<file path="config.mk">
export PLATFORM = asap7
export DESIGN_NAME = rotate_ctrl_flat
export DESIGN_NICKNAME = d
export VERILOG_FILES = /design/src/rtl/rotate_ctrl_if.sv /design/src/rtl/rotate_ctrl.sv /design/src/flat_wrapper.sv
export SDC_FILE = /design/constraint.sdc
export NUM_CORES = 1
export LEC_CHECK = 0
export BUFFER_PORTS_ARGS = -buffer_cell BUFx2_ASAP7_75t_R
export CAP_MARGIN = 20
export CORE_UTILIZATION = 49
export CORNER = BC
export CTS_BUF_LIST = BUFx16f_ASAP7_75t_R
export DETAILED_ROUTE_END_ITERATION = 6
export PLACE_DENSITY = 0.74
export SLEW_MARGIN = 20
export SYNTH_ARGS = -nofsm -noshare
export SYNTH_HDL_FRONTEND = slang
export SYNTH_SLANG_ARGS = --single-unit
</file>
<file path="constraint.sdc">
# times in ps, capacitances in fF
create_clock -name clk -period 240 [get_ports clk]
set_input_delay 24 -clock clk [delete_from_list [all_inputs] [get_ports clk]]
set_output_delay 24 -clock clk [all_outputs]
set_load 0.5 [all_outputs]
</file>
<file path="src/rtl/rotate_ctrl_if.sv">
// rotate_ctrl_if: candidate bus between the rotation sequencer and the collision checker
interface rotate_ctrl_if;
  logic [3:0] cand_type;
  logic [9:0] cand_x;
  logic       cand_valid;
  logic       stop;
  modport master (output cand_type, cand_x, cand_valid, input stop);
  modport slave (input cand_type, cand_x, cand_valid, output stop);
endinterface

</file>
<file path="src/rtl/rotate_ctrl.sv">
// rotate_ctrl: rotation sequencer for the active piece; define ROT_KICK_EN to enable wall-kick retries
module rotate_ctrl #(
  parameter int SIZE  = 16,
  parameter int X_MIN = 240,
  parameter int X_MAX = 400
) (
  input  logic                clk,
  input  logic                rst_n,
  input  logic                load,
  input  logic [3:0]          load_type,
  input  logic [9:0]          load_x,
  input  logic                x_wr,
  input  logic [9:0]          x_in,
  input  logic                freeze,
  input  logic                rot_req,
  rotate_ctrl_if.master       chk,
  output logic [3:0]          cur_type,
  output logic [9:0]          cur_x,
  output logic                busy,
  output logic                rot_done,
  output logic                rot_fail
);
  localparam logic [9:0] X_RST = 10'(X_MIN + 4 * SIZE);
  localparam logic [9:0] SZ = 10'(SIZE);
  if (X_MAX <= X_MIN + 4 * SIZE) begin : g_bad_field
    $error("rotate_ctrl: spawn column lies outside the playfield");
  end
  typedef enum logic [2:0] {IDLE, PROPOSE, EVAL, DONE, FAIL} state_t;
  state_t     state_q, state_d;
  logic [3:0] cur_type_q, cur_type_d, cand_type_q, cand_type_d;
  logic [9:0] cur_x_q, cur_x_d, cand_x_q, cand_x_d;
  logic [1:0] attempt_q, attempt_d;
  logic       skip_q, skip_d, rot_req_q;
  logic       busy_q, busy_d, cand_valid_q, cand_valid_d;
  logic       rot_done_q, rot_done_d, rot_fail_q, rot_fail_d;
  logic       req;
  function automatic logic [3:0] rot_map(input logic [3:0] t);
    case (t)
      4'd1:    rot_map = 4'd2;
      4'd2:    rot_map = 4'd1;
      4'd3:    rot_map = 4'd4;
      4'd4:    rot_map = 4'd5;
      4'd5:    rot_map = 4'd6;
      4'd6:    rot_map = 4'd3;
      4'd7:    rot_map = 4'd8;
      4'd8:    rot_map = 4'd7;
      4'd9:    rot_map = 4'd10;
      4'd10:   rot_map = 4'd9;
      default: rot_map = t;
    endcase
  endfunction
  assign req = rot_req & ~rot_req_q;
  // Type 0 and invalid types sit one silent cycle in DONE/FAIL (skip) so their pulse lands a cycle after accept
  always_comb begin
    state_d     = state_q;
    cur_type_d  = cur_type_q;
    cur_x_d     = cur_x_q;
    cand_type_d = cand_type_q;
    cand_x_d    = cand_x_q;
    attempt_d   = attempt_q;
    skip_d      = 1'b0;
    if (load) begin
      state_d    = IDLE;
      cur_type_d = load_type;
      cur_x_d    = load_x;
      attempt_d  = 2'd0;
    end else begin
      case (state_q)
        IDLE: begin
          if (x_wr) cur_x_d = x_in;
          if (req && !freeze) begin
            if (cur_type_q == 4'd0) begin
              state_d = DONE;
              skip_d  = 1'b1;
            end else if (cur_type_q > 4'd10) begin
              state_d = FAIL;
              skip_d  = 1'b1;
            end else begin
              state_d     = PROPOSE;
              cand_type_d = rot_map(cur_type_q);
              cand_x_d    = cur_x_q;
              attempt_d   = 2'd0;
            end
          end
        end
        PROPOSE: state_d = EVAL;
        EVAL: begin
          if (!chk.stop) begin
            state_d    = DONE;
            cur_type_d = cand_type_q;
            cur_x_d    = cand_x_q;
          end else begin
`ifdef ROT_KICK_EN
            if (attempt_q == 2'd2) state_d = FAIL;
            else begin
              state_d   = PROPOSE;
              cand_x_d  = attempt_q == 2'd0 ? cur_x_q - SZ : cur_x_q + SZ;
              attempt_d = attempt_q + 2'd1;
            end
`else
            state_d = FAIL;
`endif
          end
        end
        default: state_d = skip_q ? state_q : IDLE;
      endcase
    end
    if (state_d inside {IDLE, DONE, FAIL}) begin
      cand_type_d = cur_type_d;
      cand_x_d    = cur_x_d;
    end
    busy_d       = state_d != IDLE;
    cand_valid_d = state_d == PROPOSE || state_d == EVAL;
    rot_done_d   = state_d == DONE && !skip_d;
    rot_fail_d   = state_d == FAIL && !skip_d;
  end
  always_ff @(posedge clk or negedge rst_n) begin
    if (!rst_n) begin
      state_q      <= IDLE;
      cur_type_q   <= 4'd0;
      cur_x_q      <= X_RST;
      cand_type_q  <= 4'd0;
      cand_x_q     <= X_RST;
      attempt_q    <= 2'd0;
      skip_q       <= 1'b0;
      rot_req_q    <= 1'b0;
      busy_q       <= 1'b0;
      cand_valid_q <= 1'b0;
      rot_done_q   <= 1'b0;
      rot_fail_q   <= 1'b0;
    end else begin
      state_q      <= state_d;
      cur_type_q   <= cur_type_d;
      cur_x_q      <= cur_x_d;
      cand_type_q  <= cand_type_d;
      cand_x_q     <= cand_x_d;
      attempt_q    <= attempt_d;
      skip_q       <= skip_d;
      rot_req_q    <= rot_req;
      busy_q       <= busy_d;
      cand_valid_q <= cand_valid_d;
      rot_done_q   <= rot_done_d;
      rot_fail_q   <= rot_fail_d;
    end
  end
  assign chk.cand_type  = cand_type_q;
  assign chk.cand_x     = cand_x_q;
  assign chk.cand_valid = cand_valid_q;
  assign cur_type       = cur_type_q;
  assign cur_x          = cur_x_q;
  assign busy           = busy_q;
  assign rot_done       = rot_done_q;
  assign rot_fail       = rot_fail_q;
endmodule

</file>
<file path="src/flat_wrapper.sv">
// flat-port wrapper written by rule: the top's interface ports become plain ports
module rotate_ctrl_flat 
#(
  parameter int SIZE  = 16,
  parameter int X_MIN = 240,
  parameter int X_MAX = 400
)
  (clk, rst_n, load, load_type, load_x, x_wr, x_in, freeze, rot_req, cur_type, cur_x, busy, rot_done, rot_fail, chk_cand_type, chk_cand_x, chk_cand_valid, chk_stop);
  rotate_ctrl_if chk_i ();
  input  logic clk;
  input  logic rst_n;
  input  logic load;
  input  logic [3:0] load_type;
  input  logic [9:0] load_x;
  input  logic x_wr;
  input  logic [9:0] x_in;
  input  logic freeze;
  input  logic rot_req;
  output logic [3:0] cur_type;
  output logic [9:0] cur_x;
  output logic busy;
  output logic rot_done;
  output logic rot_fail;
  output wire logic [$bits(chk_i.cand_type)-1:0] chk_cand_type;
  output wire logic [$bits(chk_i.cand_x)-1:0] chk_cand_x;
  output wire logic [$bits(chk_i.cand_valid)-1:0] chk_cand_valid;
  input wire logic [$bits(chk_i.stop)-1:0] chk_stop;
  assign chk_cand_type = chk_i.cand_type;
  assign chk_cand_x = chk_i.cand_x;
  assign chk_cand_valid = chk_i.cand_valid;
  assign chk_i.stop = chk_stop;
  rotate_ctrl #(.SIZE(SIZE), .X_MIN(X_MIN), .X_MAX(X_MAX)) u_core (.clk(clk), .rst_n(rst_n), .load(load), .load_type(load_type), .load_x(load_x), .x_wr(x_wr), .x_in(x_in), .freeze(freeze), .rot_req(rot_req), .chk(chk_i), .cur_type(cur_type), .cur_x(cur_x), .busy(busy), .rot_done(rot_done), .rot_fail(rot_fail));
endmodule
</file>
**Word-level counts from Yosys, hierarchy flattened**

Cells that the tools add are included.

- Memories: 0
- Bits in read-only memories: 0
- Word-level logic and storage cells: 79
- Flip-flop bits (word level): 37
- Bits in writable memories: 0
- Bits in latches: 0
- Input port bits: 31

- $add $sub $neg: 0
- Bitwise gates (word level): 2
- Eq/ne operators: 19
- Order comparisons: 1
- Div/mod/pow operators: 0
- Shifts and indexed selects: 0
- Muxes and demuxes: 32
- Reductions and logical operators: 14
- $mul: 0

Operator list:

| operator | count |
|---|---|
| 2-to-1 mux 10 bit | 9 |
| one-hot mux 4 bit (10 select lines) | 1 |
| 2-to-1 mux 4 bit | 9 |
| one-hot mux 10 bit (2 select lines) | 1 |
| 2-to-1 mux 3 bit | 6 |
| == test 4 x 3 -> 1 bit, second input constant | 4 |
| == test 4 bit, second input constant | 3 |
| == test 3 x 2 -> 1 bit, second input constant | 3 |
| one-hot mux 3 bit (3 select lines) | 1 |
| == test 4 x 2 -> 1 bit, second input constant | 2 |
| == test 3 x 1 -> 1 bit, second input constant | 2 |
| zero test 3 bit | 2 |
| nonzero test 3 bit | 2 |
| 2-to-1 mux 1 bit | 5 |
| AND reduction 5 bit | 1 |
| == test 4 x 1 -> 1 bit, second input constant | 1 |
| > comparator 4 bit, second input constant | 1 |
| zero test 4 bit | 1 |
| inequality test 2 bit, second input constant | 2 |
| nonzero test 2 bit | 2 |
| == test 3 bit, second input constant | 1 |
| logical AND 1 bit | 3 |
| zero test 1 bit | 2 |
| inequality test 2 x 1 -> 1 bit, second input constant | 1 |
| other kinds (3) | 3 |

**Depth between registers and ports, before layout**

Gate-level depths: netlist (run 1).

- Word-level depth: 10
- Mapped depth: 8
- Depth with buffers taken out: 6

**Worst setup path before layout (run 1)**

Ideal clock, no wire load.

- Path type: register to register
- Start: register u_core.state_q[1]
- End: register u_core.cand_x_q[0] (netlist: u_core.chk.cand_x[0])
- Arrival time: 222.3 ps
- Path slack: 3.1 ps
- Setup time: 14.6 ps
- Buffers on the path: 2
- Cell stages (with the launch flop): 9
- Path through: DFFASRHQNx1 BUFx6f AND3x4 AND4x2 AO221x1 AND4x2 BUFx3 OA21x2 AO21x2

- Word-level cells in the longest chain between the ends: 7
- Elaborated cells on any way between the ends: 20
- Classes of those cells: 7 x eq/ne; 7 x mux; 6 x reduce/logical

RTL lines:

| what | RTL line | source |
|---|---|---|
| from (decl) | rotate_ctrl.sv:29 | `state_t state_q, state_d;` |
| from (signal assigned) | rotate_ctrl.sv:132 | `state_q <= state_d;` |
| == test 3 x 2 -> 1 bit, or another cell as far along | rotate_ctrl.sv:68 | `case (state_q)` |
| one-hot mux 3 bit (3 select lines) | rotate_ctrl.sv:68 |  |
| 2-to-1 mux 3 bit | rotate_ctrl.sv:62 | `if (load) begin` |
| == test 3 x 2 -> 1 bit, or another cell as far along | rotate_ctrl.sv:108 | `if (state_d inside {IDLE, DONE, FAIL}) begin` |
| nonzero test 3 bit | rotate_ctrl.sv:108 |  |
| inequality test 2 bit (no source line), or another cell as far along | n/a |  |
| AND reduction 5 bit (no source line) | n/a |  |
| to (signal assigned) | rotate_ctrl.sv:136 | `cand_x_q <= cand_x_d;` |
| to (decl) | rotate_ctrl.sv:31 | `logic [9:0] cur_x_q, cur_x_d, cand_x_q, cand_x_d;` |

Several ways; a longest one is shown, not always the timed one.
A chain may end at the register's enable or synchronous reset.

**Worst setup path in the final report (run 1)**

- Start: register u_core.state_q[0]
- End: register u_core.cand_type_q[1] (netlist: u_core.chk.cand_type[1])

- Word-level cells in the longest chain between the ends: 7
- Elaborated cells on any way between the ends: 20
- Classes of those cells: 7 x eq/ne; 7 x mux; 6 x reduce/logical

RTL lines:

| what | RTL line | source |
|---|---|---|
| == test 3 x 2 -> 1 bit, or another cell as far along | rotate_ctrl.sv:68 |  |
| one-hot mux 3 bit (3 select lines) | rotate_ctrl.sv:68 |  |
| 2-to-1 mux 3 bit | rotate_ctrl.sv:62 |  |
| == test 3 x 2 -> 1 bit, or another cell as far along | rotate_ctrl.sv:108 |  |
| nonzero test 3 bit | rotate_ctrl.sv:108 |  |
| inequality test 2 bit (no source line), or another cell as far along | n/a |  |
| AND reduction 5 bit (no source line) | n/a |  |
| to (signal assigned) | rotate_ctrl.sv:135 | `cand_type_q <= cand_type_d;` |
| to (decl) | rotate_ctrl.sv:30 | `logic [3:0] cur_type_q, cur_type_d, cand_type_q, cand_type_d;` |

Several ways; a longest one is shown, not always the timed one.

==> results of run 1 <==
## stage by stage
stage	setup TNS, ps	setup slack (ps)	instances	hold slack, ps
finish	0	8.59	422	6.28
global route	0	5.12	422	5.29
CTS	0	2.11	418	5.80
detailed placement	-39.6	-4.56	407	26.2
global placement	-0.780	-0.211	407	26.4
floorplan	0	3.07	286	-1.79
## metal layers
metal,part of all wire [%],vias up,GRT usage (%)
M7,0,-,0
M6,0,0,0
M5,4.1,0,3.06
M4,8.7,39,2.27
M3,51,169,18.5
M2,36,1540,19.9
M1,-,1046,-
## kinds of logic (layout without fill, tap and decap cells)
family	count (synthesis)	in the layout	share of synthesized area (%)
buffers and inverters	53	129	8.97
AND/OR/NAND/NOR	48	48	13.4
AO/OA/AOI/OAI	111	111	36.4
other	1	37	0.128
flip-flops	37	37	41.1
## worst max-delay path by stage
stage / cells after the start / slack [ps] / to
after floorplan: 8 / 3 / u_core.chk.cand_x[0]$_DFFE_PN0P_
after global placement: 6 / -0.2 / u_core.chk.cand_x[1]$_DFFE_PN0P_
after detailed placement: 6 / -5 / u_core.chk.cand_x[7]$_DFFE_PN0P_
after CTS: 7 / 2 / u_core.chk.cand_type[0]$_DFFE_PN0P_
after global routing: 7 / 5 / u_core.chk.cand_type[1]$_DFFE_PN0P_
final: 7 / 9 / u_core.chk.cand_type[1]$_DFFE_PN0P_
## cells in the mapped netlist, types with 2 or more instances
cell type | number | area share [%]
AO21x1 | 45 | 12
DFFASRHQNx1 | 37 | 41
INVx1 | 36 | 4.6
OA21x2 | 20 | 6.0
AND2x2 | 17 | 4.4
AOI211x1 | 13 | 6.7
BUFx2 | 12 | 2.6
OA22x2 | 10 | 4.3
AO21x2 | 8 | 2.4
AOI21x1 | 6 | 2.1
NAND2x1 | 6 | 1.5
AND3x1 | 5 | 1.3
OA211x2 | 5 | 1.7
OR3x1 | 5 | 1.3
AND4x1 | 3 | 0.90
BUFx6f | 3 | 1.3
NOR2x1 | 3 | 0.77
OR2x2 | 3 | 0.77
AND4x2 | 2 | 0.68
BUFx3 | 2 | 0.51
OAI21x1 | 2 | 0.68
## registers in the layout, summed over array words and instances, names as in the netlist
register	flops
u_core.busy	1
u_core.chk.cand_type	4
u_core.chk.cand_valid	1
u_core.chk.cand_x	10
u_core.cur_type	4
u_core.cur_x	10
u_core.rot_done	1
u_core.rot_fail	1
u_core.rot_req_q	1
u_core.skip_q	1
u_core.state_q	3
## cell usage in the layout, fill, tap and decap left out, drive strengths merged, types with 2 or more instances in the layout
master / Yosys / layout
AOI21: 6 / 6
TIEHI: 1 / 37
INV: 36 / 39
OR2: 3 / 3
OA22: 10 / 10
AND2: 17 / 17
OAI21: 2 / 2
OA211: 5 / 5
BUF: 17 / 90
NAND2: 6 / 6
DFFASRHQN: 37 / 37
AND4: 5 / 5
NOR2: 4 / 4
AO21: 53 / 53
OR3: 5 / 5
AOI211: 13 / 13
AND3: 6 / 6
OA21: 20 / 20
## final cells by class
type	instances	area, sq um
Clock buffer	5	1.60
Clock inverter	3	0.160
Fill cell	385	22.9
Inverter	36	1.57
Multi-Input combinational cell	159	17.0
Sequential cell	37	14.0
Tap cell	60	1.75
Tie cell	37	1.62
Timing Repair Buffer	85	6.69
## report_power, final
part	switching, mW	internal [mW]	leakage, nW
combinational	0.108	0.127	16.0
sequential	0.0153	0.216	4.27
clock	0.0970	0.193	1.71
## worst register-to-register path, stage delays in order, from the launching register on
cell and delay (ps):
DFFASRHQNx1 49, AND3x4 24, AND4x2 34, AO221x1 26, AND4x2 39, BUFx3 18
OR3x1 13, OA21x2 16
## timing repair
action / in CTS / in global routing
hold endpoints to repair: 1 / 0
resized for setup: 0 / 0
setup buffers: 2 / 4
hold buffers: 1 / 0
setup endpoints to repair: 14 / 14
pin swaps: 0 / 1
==> run_results.csv, run 1 <==
group,metric,value,unit
final_layout,antennaDiodeCount,0,
floorplan,initial_core_util,50.6,%
final_layout,drive_gt1_share,44.2,%
yosys,seq_area_frac_synth,41.1,%
final_layout,final_core_util,65.9,%
power_and_ir_drop,power,0.755,mW
yosys,synth_ff_type,"DFFASRHQNx1",
critical_path,critPathTopFamily,"simple AND/OR/NAND/NOR gates",
final_layout,area_delta_synth_final,30.2,%
placement,dpl-instance-area,41.9,sq um
global_route,overflow,0,
sta,slew_headroom,57.8,%
sta,final_max_slew_viol_count,0,
detailed_routing,route.m3.wl,394,microns
sta,fin_skew,2.11,ps
status,status,"completed",
worst_hold_path,holdPathEnd,"u_core.rot_req_q$_DFF_PN0_",
global_route,grt_max_degree,38,
placement,hpwl,575,microns
yosys,syn_area,34.1,sq um
sta,rsz0062_at_grt,"no",
global_route,grt_pass1_wl,1.25,mm
cts,h-tree-depth,2,
cts,clkTransAtPathRegs,8,ps
critical_path,path_cells,"AND3x4, AND4x2, AO221x1, AND4x2, BUFx3, OR3x1, OA21x2",
worst_hold_path,hold_depth,2,
detailed_routing,routed_wl,773,microns
power_and_ir_drop,vdd_drop_max,6310,uV
floorplan,core,67.4,sq um
critical_path,startpoint_type,"flop",
final_layout,final_area,44.4,sq um
sta,period_share,96.4,%
yosys,synth_cell_types,28,
critical_path,cp_max_fo,6,
global_route,track_usage,8.96,%
sta,layout_min_cycle_time,231,ps
critical_path,worstSetupPathType,"reg2reg",
floorplan,die_area,107,sq um
cts,cts_root_buf,"BUFx16f",
cts,cts_sinks,37,
critical_path,crit_slowest_cell,"DFFASRHQNx1",
sta,finalHoldViolCount,0,
power_and_ir_drop,leakage,22.0,nW
critical_path,critPathArrivalTime,248,ps
critical_path,critPathRequiredTime,257,ps
detailed_routing,drt_iter0_markers,32,
yosys,yosysWarnings,1,
detailed_routing,vias,2794,
critical_path,startpoint,"u_core.state_q[0]$_DFF_PN0_",
critical_path,rr_startpoint,"u_core.state_q[0]$_DFF_PN0_",
yosys,async_reset_ff_share,100,%
placement,portBuffers,62,
detailed_routing,routedWlPerCell,1.83,microns
detailed_routing,wl_m2,280,microns
cts,cts.path.max_buffers,2,
critical_path,rrSetupSlack,9,ps
detailed_routing,drcViolationCount,0,
power_and_ir_drop,pwr_density_cell,17000,nW/um^2
final_layout,final_nets,392,
critical_path,path_buf_inv,1,
placement,globalplace.congestion,0.564,
cts,cts_made_buffers,5,
detailed_routing,drtAntennaViolNets,0,
cts,clock_latency,31,ps
sta,setup_viol_count_final,0,
critical_path,critPathMaxStageDelay,49,ps
floorplan,fp.dieH,10.3,microns
critical_path,r2r-end,"u_core.chk.cand_type[1]$_DFFE_PN0P_",
yosys,synth.avg_cell_area,0.136,sq um
run,drv_cap,0,
worst_hold_path,min_from,"rot_req",
yosys,synthCells,250,
detailed_routing,viasPerCell,6.62,
critical_path,end_kind,"flop",
floorplan,rows,30,
sta,tightest_slew,135,ps
global_route,grt_pass1_vias,2636,
floorplan,io_pins,63,
worst_hold_path,hold_class,"in2reg",
detailed_routing,first_pass_iters,3,
floorplan,fp.dieW,10.3,microns
cts,cts_tree,"done",
sta,max_freq,4.32,GHz
critical_path,r2r_cells,7,
critical_path,crit_path_frequent_cell,"AND4x2",
detailed_routing,m4_length,67,microns
yosys,ys_ff_latch,37,
(Power assumes the default switching activity.)
==> inputs of run 2 (changes only) <==
PLACE_DENSITY = 0.87   (was 0.74)
clock period = 187 ps   (was 240 ps; I/O delays follow)
==> run 2 against run 1 <==
  * The flow now finishes with violations (setup timing)
  * Flip-flop and latch count unchanged
  * Wire length grew 10%
  * Clock skew rose by 0.32 ps
  * Count of clock-buffer cells in the layout unchanged
  * Sequential power grew 28%
  * Cell area grew 6.1%
  * Worst hold slack worse by 4.8 ps
  * Die area unchanged
  * Critical path type unchanged
  * Critical endpoint is now u_core.chk.cand_type[2]$_DFFE_PN0P_
  * Largest cell class unchanged
==> run_results.csv, run 2 (synthesized netlist as in run 1, its figures left out) <==
group,metric,value,unit
status,status,"finished, violations left",
detailed_routing,drcViolationCount,0,
critical_path,endpoint,"u_core.chk.cand_type[2]$_DFFE_PN0P_",
placement,globalplace.congestion,0.515,
sta,layout_min_cycle_time,219,ps
detailed_routing,routedWlPerCell,1.92,microns
final_layout,n_fill_cell,327,
global_route,track_usage,9.72,%
critical_path,critPathMaxStageDelay,45,ps
cts,cts.path.max_buffers,2,
cts,cts_sinks,37,
power_and_ir_drop,internal-power,0.703,mW
final_layout,final_core_util,70.0,%
floorplan,fp.dieW,10.3,microns
placement,dp_slack,-27.5,ps
global_route,grt_pass1_vias,2825,
sta,setup-tns-final,-480,ps
critical_path,rrSetupSlack,-32,ps
cts,clkTransAtPathRegs,9,ps
critical_path,critPathRequiredTime,205,ps
floorplan,io_pins,63,
detailed_routing,viasPerCell,6.67,
detailed_routing,routed_wl,854,microns
final_layout,multi_input_area,17.3,sq um
final_layout,antennaDiodeCount,0,
floorplan,fp.dieH,10.3,microns
power_and_ir_drop,p_clk_share,37.9,%
critical_path,startpoint,"u_core.state_q[0]$_DFF_PN0_",
placement,hpwl,629,microns
cts,clock_latency,32,ps
sta,final_max_slew_viol_count,0,
cts,cts_root_buf,"BUFx16f",
power_and_ir_drop,vdd_drop_max,8300,uV
critical_path,startpoint_type,"flop",
global_route,grt_max_degree,28,
detailed_routing,drt_iter0_markers,76,
critical_path,rr_startpoint,"u_core.state_q[0]$_DFF_PN0_",
detailed_routing,first_pass_iters,4,
final_layout,final_nets,415,
sta,slew_headroom,69.4,%
sta,setup_viol_count_final,19,
detailed_routing,drtAntennaViolNets,0,
sta,finalHoldViolCount,0,
status,failed_checks,"setup timing",
cts,h-tree-depth,2,
sta,max_freq,4.56,GHz
power_and_ir_drop,power,1.00,mW
floorplan,core,67.4,sq um
power_and_ir_drop,switching_share,29.7,%
final_layout,layout_commonest_cell,"BUFx2",
power_and_ir_drop,pwr_density_cell,21200,nW/um^2
placement,portBuffers,62,
floorplan,rows,30,
detailed_routing,vias,2968,
final_layout,seq_area,14.0,sq um
critical_path,critPathArrivalTime,237,ps
sta,rsz0062_at_grt,"yes",
sta,tightest_slew,97.9,ps
cts,cts_tree,"done",
critical_path,r2r_cells,8,
sta,fin_skew,2.43,ps
power_and_ir_drop,leakage,25.6,nW
final_layout,final_area,47.1,sq um
run,drv_cap,0,
global_route,overflow,0,
sta,setup_slack,-32.1,ps
critical_path,r2r-end,"u_core.chk.cand_type[2]$_DFFE_PN0P_",
critical_path,path_cells,"AND3x4, AND4x2, BUFx6f, AOI211x1, AND4x2, BUFx6f, NOR2x2, OA21x2",
power_and_ir_drop,p_comb_share,32.7,%
floorplan,die_area,107,sq um
cts,cts_made_buffers,5,
critical_path,end_kind,"flop",
final_layout,layout_common_cells,"BUFx2 (64), AO21x1 (45), DFFASRHQNx1 (37), TIEHIx1 (37), INVx1 (35)",
final_layout,drive_gt1_share,48.3,%
critical_path,worstSetupPathType,"reg2reg",
floorplan,initial_core_util,50.6,%
power_and_ir_drop,sequentialPowerShare,29.5,%
critical_path,crit_slowest_cell,"DFFASRHQNx1",
placement,dpl-instance-area,43.8,sq um
global_route,grt_pass1_wl,1.35,mm
worst_hold_path,hold_class,"in2reg",
critical_path,cp_max_fo,7,
sta,period_share,117,%
power_and_ir_drop,switchingPower,0.298,mW
final_layout,area_delta_synth_final,38.2,%
==> run 2: critical path, delay by kind of cell, from the launching register on <==
family / cells / cell delay, ps
flip-flops: 1 / 45
AND/OR/NAND/NOR: 4 / 90
buffers and inverters: 2 / 31
AO/OA/AOI/OAI: 2 / 36
==> run 2: per-layer routing <==
metal	routed length (microns)	share of wire, %	global-route usage (%)	up-vias
M4	101	12	2.68	40
M1	-	-	-	1093
M2	275	32	20.6	1578
M6	0	0	0	0
M5	37	4.3	3.75	0
M7	0	0	0	-
M3	440	52	20.4	257
==> run 2: power groups by stage <==
stage	combinational, mW	sequential, mW	clock [mW]
floorplan	0.219	0.298	0
global placement	0.310	0.298	0
detailed placement	0.314	0.299	0
CTS	0.322	0.295	0.379
global route	0.340	0.296	0.390
finish	0.327	0.295	0.379
==> run 2: stage by stage <==
step | hold slack, ps | std cells
3_5_place_dp | 21.1 | 424
2_1_floorplan | -7.09 | 286
5_1_grt | 0.822 | 445
4_1_cts | 1.21 | 442
3_3_place_gp | 20.9 | 424
6_report | 1.43 | 445
==> run 2: how the worst min path moves through the flow <==
stage | startpoint | end | cells after the start
global placement | rot_req | u_core.rot_req_q$_DFF_PN0_ | 1
finish | load_type[3] | u_core.cur_type[3]$_DFF_PN0_ | 2
detailed placement | rot_req | u_core.rot_req_q$_DFF_PN0_ | 1
global route | load_type[3] | u_core.cur_type[3]$_DFF_PN0_ | 2
floorplan | rst_n | u_core.chk.cand_x[4]$_DFFE_PN1P_ | 0
CTS | load_type[3] | u_core.cur_type[3]$_DFF_PN0_ | 2
==> run 2: layout make-up <==
cell class / count / area share, %
Multi-Input combinational cell: 160 / 36.7
Sequential cell: 37 / 29.8
Timing Repair Buffer: 107 / 19.2
Tap cell: 60 / 3.71
Tie cell: 37 / 3.43
Clock buffer: 5 / 3.40
Inverter: 36 / 3.37
Clock inverter: 3 / 0.371
==> run 2: what timing repair did <==
action / in CTS / in global routing
setup buffers: 7 / 3
hold buffers: 2 / 0
cloned: 2 / 1
gates resized for setup: 7 / 4
setup endpoints to repair: 19 / 24
pin swaps: 14 / 5
hold endpoints to repair: 1 / 0
==> inputs of run 3 (changes only) <==
CAP_MARGIN = 40   (was 20)
CELL_PAD_IN_SITES_DETAIL_PLACEMENT = 0   (was unset)
CELL_PAD_IN_SITES_GLOBAL_PLACEMENT = 2   (was unset)
CORE_UTILIZATION = 32   (was 49)
PLACE_DENSITY = 0.88   (was 0.87)
==> run 3 against run 2 <==
  * The run ends with hold timing, setup timing unresolved
  * Flip-flop and latch count unchanged
  * Global-route usage down 2.6 points
  * Clock skew down 0.45 ps
  * Critical path depth down 1
  * Non-clock buffer count unchanged
  * Setup slack better by 1.8 ps
  * Utilization down 23 points
  * Register-to-register slack better by 2 ps
  * Clock power up 2%
  * Fmax up 0.84%
  * Wire length up 4.8%
  * Critical path type unchanged
  * Largest cell class unchanged
==> run_results.csv, run 3 (synthesized netlist as in run 1, its figures left out) <==
group,metric,value,unit
global_route,track_usage,7.11,%
final_layout,n_fill_cell,559,
critical_path,end_kind,"flop",
status,failed_checks,"hold timing, setup timing",
final_layout,multi_input_area,17.3,sq um
sta,tightest_slew,94.3,ps
final_layout,seq_area,14.0,sq um
critical_path,startpoint_type,"flop",
power_and_ir_drop,internal-power,0.709,mW
sta,layout_min_cycle_time,217,ps
detailed_routing,vias,2939,
final_layout,drive_gt1_share,48.7,%
cts,clkTransAtPathRegs,9,ps
critical_path,path_buf_inv,1,
final_layout,layout_common_cells,"BUFx2 (64), AO21x1 (45), DFFASRHQNx1 (37), TIEHIx1 (37), INVx1 (35)",
global_route,grt_max_degree,25,
floorplan,die_area,152,sq um
power_and_ir_drop,switching_share,29.9,%
detailed_routing,first_pass_iters,4,
critical_path,critPathRequiredTime,204,ps
final_layout,fin_cells,458,
final_layout,layout_commonest_cell,"BUFx2",
detailed_routing,viasPerCell,6.42,
run,drv_cap,0,
final_layout,area_delta_synth_final,39.9,%
cts,cts_sinks,37,
critical_path,r2r_cells,7,
global_route,grt_pass1_vias,2825,
critical_path,path_depth,7,
critical_path,cp_max_fo,6,
global_route,grt_pass1_wl,1.38,mm
floorplan,io_pins,63,
cts,clock_latency,32,ps
detailed_routing,drt_iter0_markers,85,
critical_path,worstSetupPathType,"reg2reg",
sta,slew_headroom,70.5,%
cts,cts_root_buf,"BUFx16f",
detailed_routing,routedWlPerCell,1.95,microns
placement,dp.cells,440,
sta,rsz0062_at_grt,"yes",
detailed_routing,routed_wl,895,microns
detailed_routing,wl_m2,337,microns
critical_path,crit_slowest_cell,"DFFASRHQNx1",
floorplan,fp.dieW,12.3,microns
sta,fin_skew,1.98,ps
critical_path,critPathTopFamily,"simple AND/OR/NAND/NOR gates",
critical_path,path_cells,"AND3x4, AND4x2, AO221x1, AND4x2, BUFx6f, OR3x1, OA21x2",
cts,cts_made_buffers,5,
sta,holdWs,-1.20,ps
placement,dpl-instance-area,44.1,sq um
final_layout,antennaDiodeCount,0,
critical_path,critPathArrivalTime,234,ps
detailed_routing,dr.max_layer_used,"M5",
worst_hold_path,hold_class,"in2async",
power_and_ir_drop,power,1.01,mW
floorplan,rows,37,
placement,hpwl,653,microns
power_and_ir_drop,p_clk_share,38.3,%
sta,setup_viol_count_final,22,
placement,globalplace.congestion,0.572,
floorplan,core,102,sq um
detailed_routing,route.m3.wl,425,microns
sta,final_max_slew_viol_count,0,
floorplan,initial_core_util,33.3,%
final_layout,final_nets,414,
power_and_ir_drop,switchingPower,0.303,mW
critical_path,critPathMaxStageDelay,44,ps
global_route,overflow,0,
sta,finalHoldViolCount,2,
floorplan,fp.dieH,12.3,microns
cts,cts_tree,"done",
power_and_ir_drop,p_comb_share,32.7,%
sta,max_freq,4.60,GHz
placement,portBuffers,62,
critical_path,crit_path_frequent_cell,"AND4x2",
power_and_ir_drop,sequentialPowerShare,29.1,%
final_layout,final_area,47.7,sq um
detailed_routing,drcViolationCount,0,
sta,period_share,116,%
sta,setup-tns-final,-459,ps
power_and_ir_drop,leakage,26.1,nW
power_and_ir_drop,vdd_drop_max,8380,uV
detailed_routing,m4_length,91,microns
cts,cts.path.max_buffers,2,
sta,setup_slack,-30.3,ps
cts,h-tree-depth,2,
power_and_ir_drop,pwr_density_cell,21200,nW/um^2
status,status,"finished, violations left",
detailed_routing,drtAntennaViolNets,0,
run 3: cell count changes in the layout (fill, tap and decap cells not counted), sizes merged:
| cell | previous run | this run |
|---|---|---|
| NOR2 | 5 | 4 |
run 3: layout make-up:
class / count / share of cell area (%)
multi-input cells: 159 / 36.2
flip-flops and latches: 37 / 29.4
repair buffers: 107 / 19.3
well taps: 74 / 4.52
tie cells: 37 / 3.39
clock buffers: 5 / 3.36
inverters: 36 / 3.33
clock inverters: 3 / 0.458
run 3: metrics by stage:
step / worst slack [ps] / util [%]
after CTS: -30.0 / 45.8
after floorplan: -45.6 / -
after global routing: -34.6 / 46.6
final: -30.3 / 46.6
after detailed placement: -29.0 / 43.0
after global placement: -25.1 / 43.0
run 3: power by group through the flow:
stage / clock network, mW / logic [mW] / registers [mW]
2_1_floorplan: 0 / 0.219 / 0.298
3_3_place_gp: 0 / 0.315 / 0.298
3_5_place_dp: 0 / 0.316 / 0.298
4_1_cts: 0.388 / 0.324 / 0.295
5_1_grt: 0.398 / 0.347 / 0.296
6_report: 0.388 / 0.331 / 0.294
run 3: worst paths after layout:
path / from / endpoint / slack, ps
max in group asynchronous: rst_n / u_core.skip_q$_DFF_PN0_ / 132
worst max register to register: u_core.state_q[2]$_DFF_PN0_ / u_core.chk.cand_type[1]$_DFFE_PN0P_ / -30
min in group clk: load_type[1] / u_core.cur_type[1]$_DFF_PN0_ / 2
worst min register to register: u_core.chk.cand_type[0]$_DFFE_PN0P_ / u_core.chk.cand_type[0]$_DFFE_PN0P_ / 58
worst min-delay path: rst_n / u_core.cur_x[1]$_DFF_PN0_ / -1
worst max-delay path: u_core.state_q[2]$_DFF_PN0_ / u_core.chk.cand_type[1]$_DFFE_PN0P_ / -30
run 3: timing repair:
| action | 4_1_cts | 5_1_grt |
|---|---|---|
| endpoints found under the hold margin | 1 | 0 |
| endpoints found under the setup margin | 22 | 32 |
| pin swaps | 5 | 6 |
| gates cloned | 1 | 2 |
| hold buffers | 2 | 0 |
| setup buffers | 3 | 2 |
| gates resized for setup | 11 | 10 |
run 3: metal layers:
metal / up-vias / global-route usage [%]
M7: - / 0
M4: 42 / 2.72
M1: 1090 / -
M2: 1625 / 15.5
M6: 0 / 0
M5: 0 / 2.30
M3: 182 / 14.3
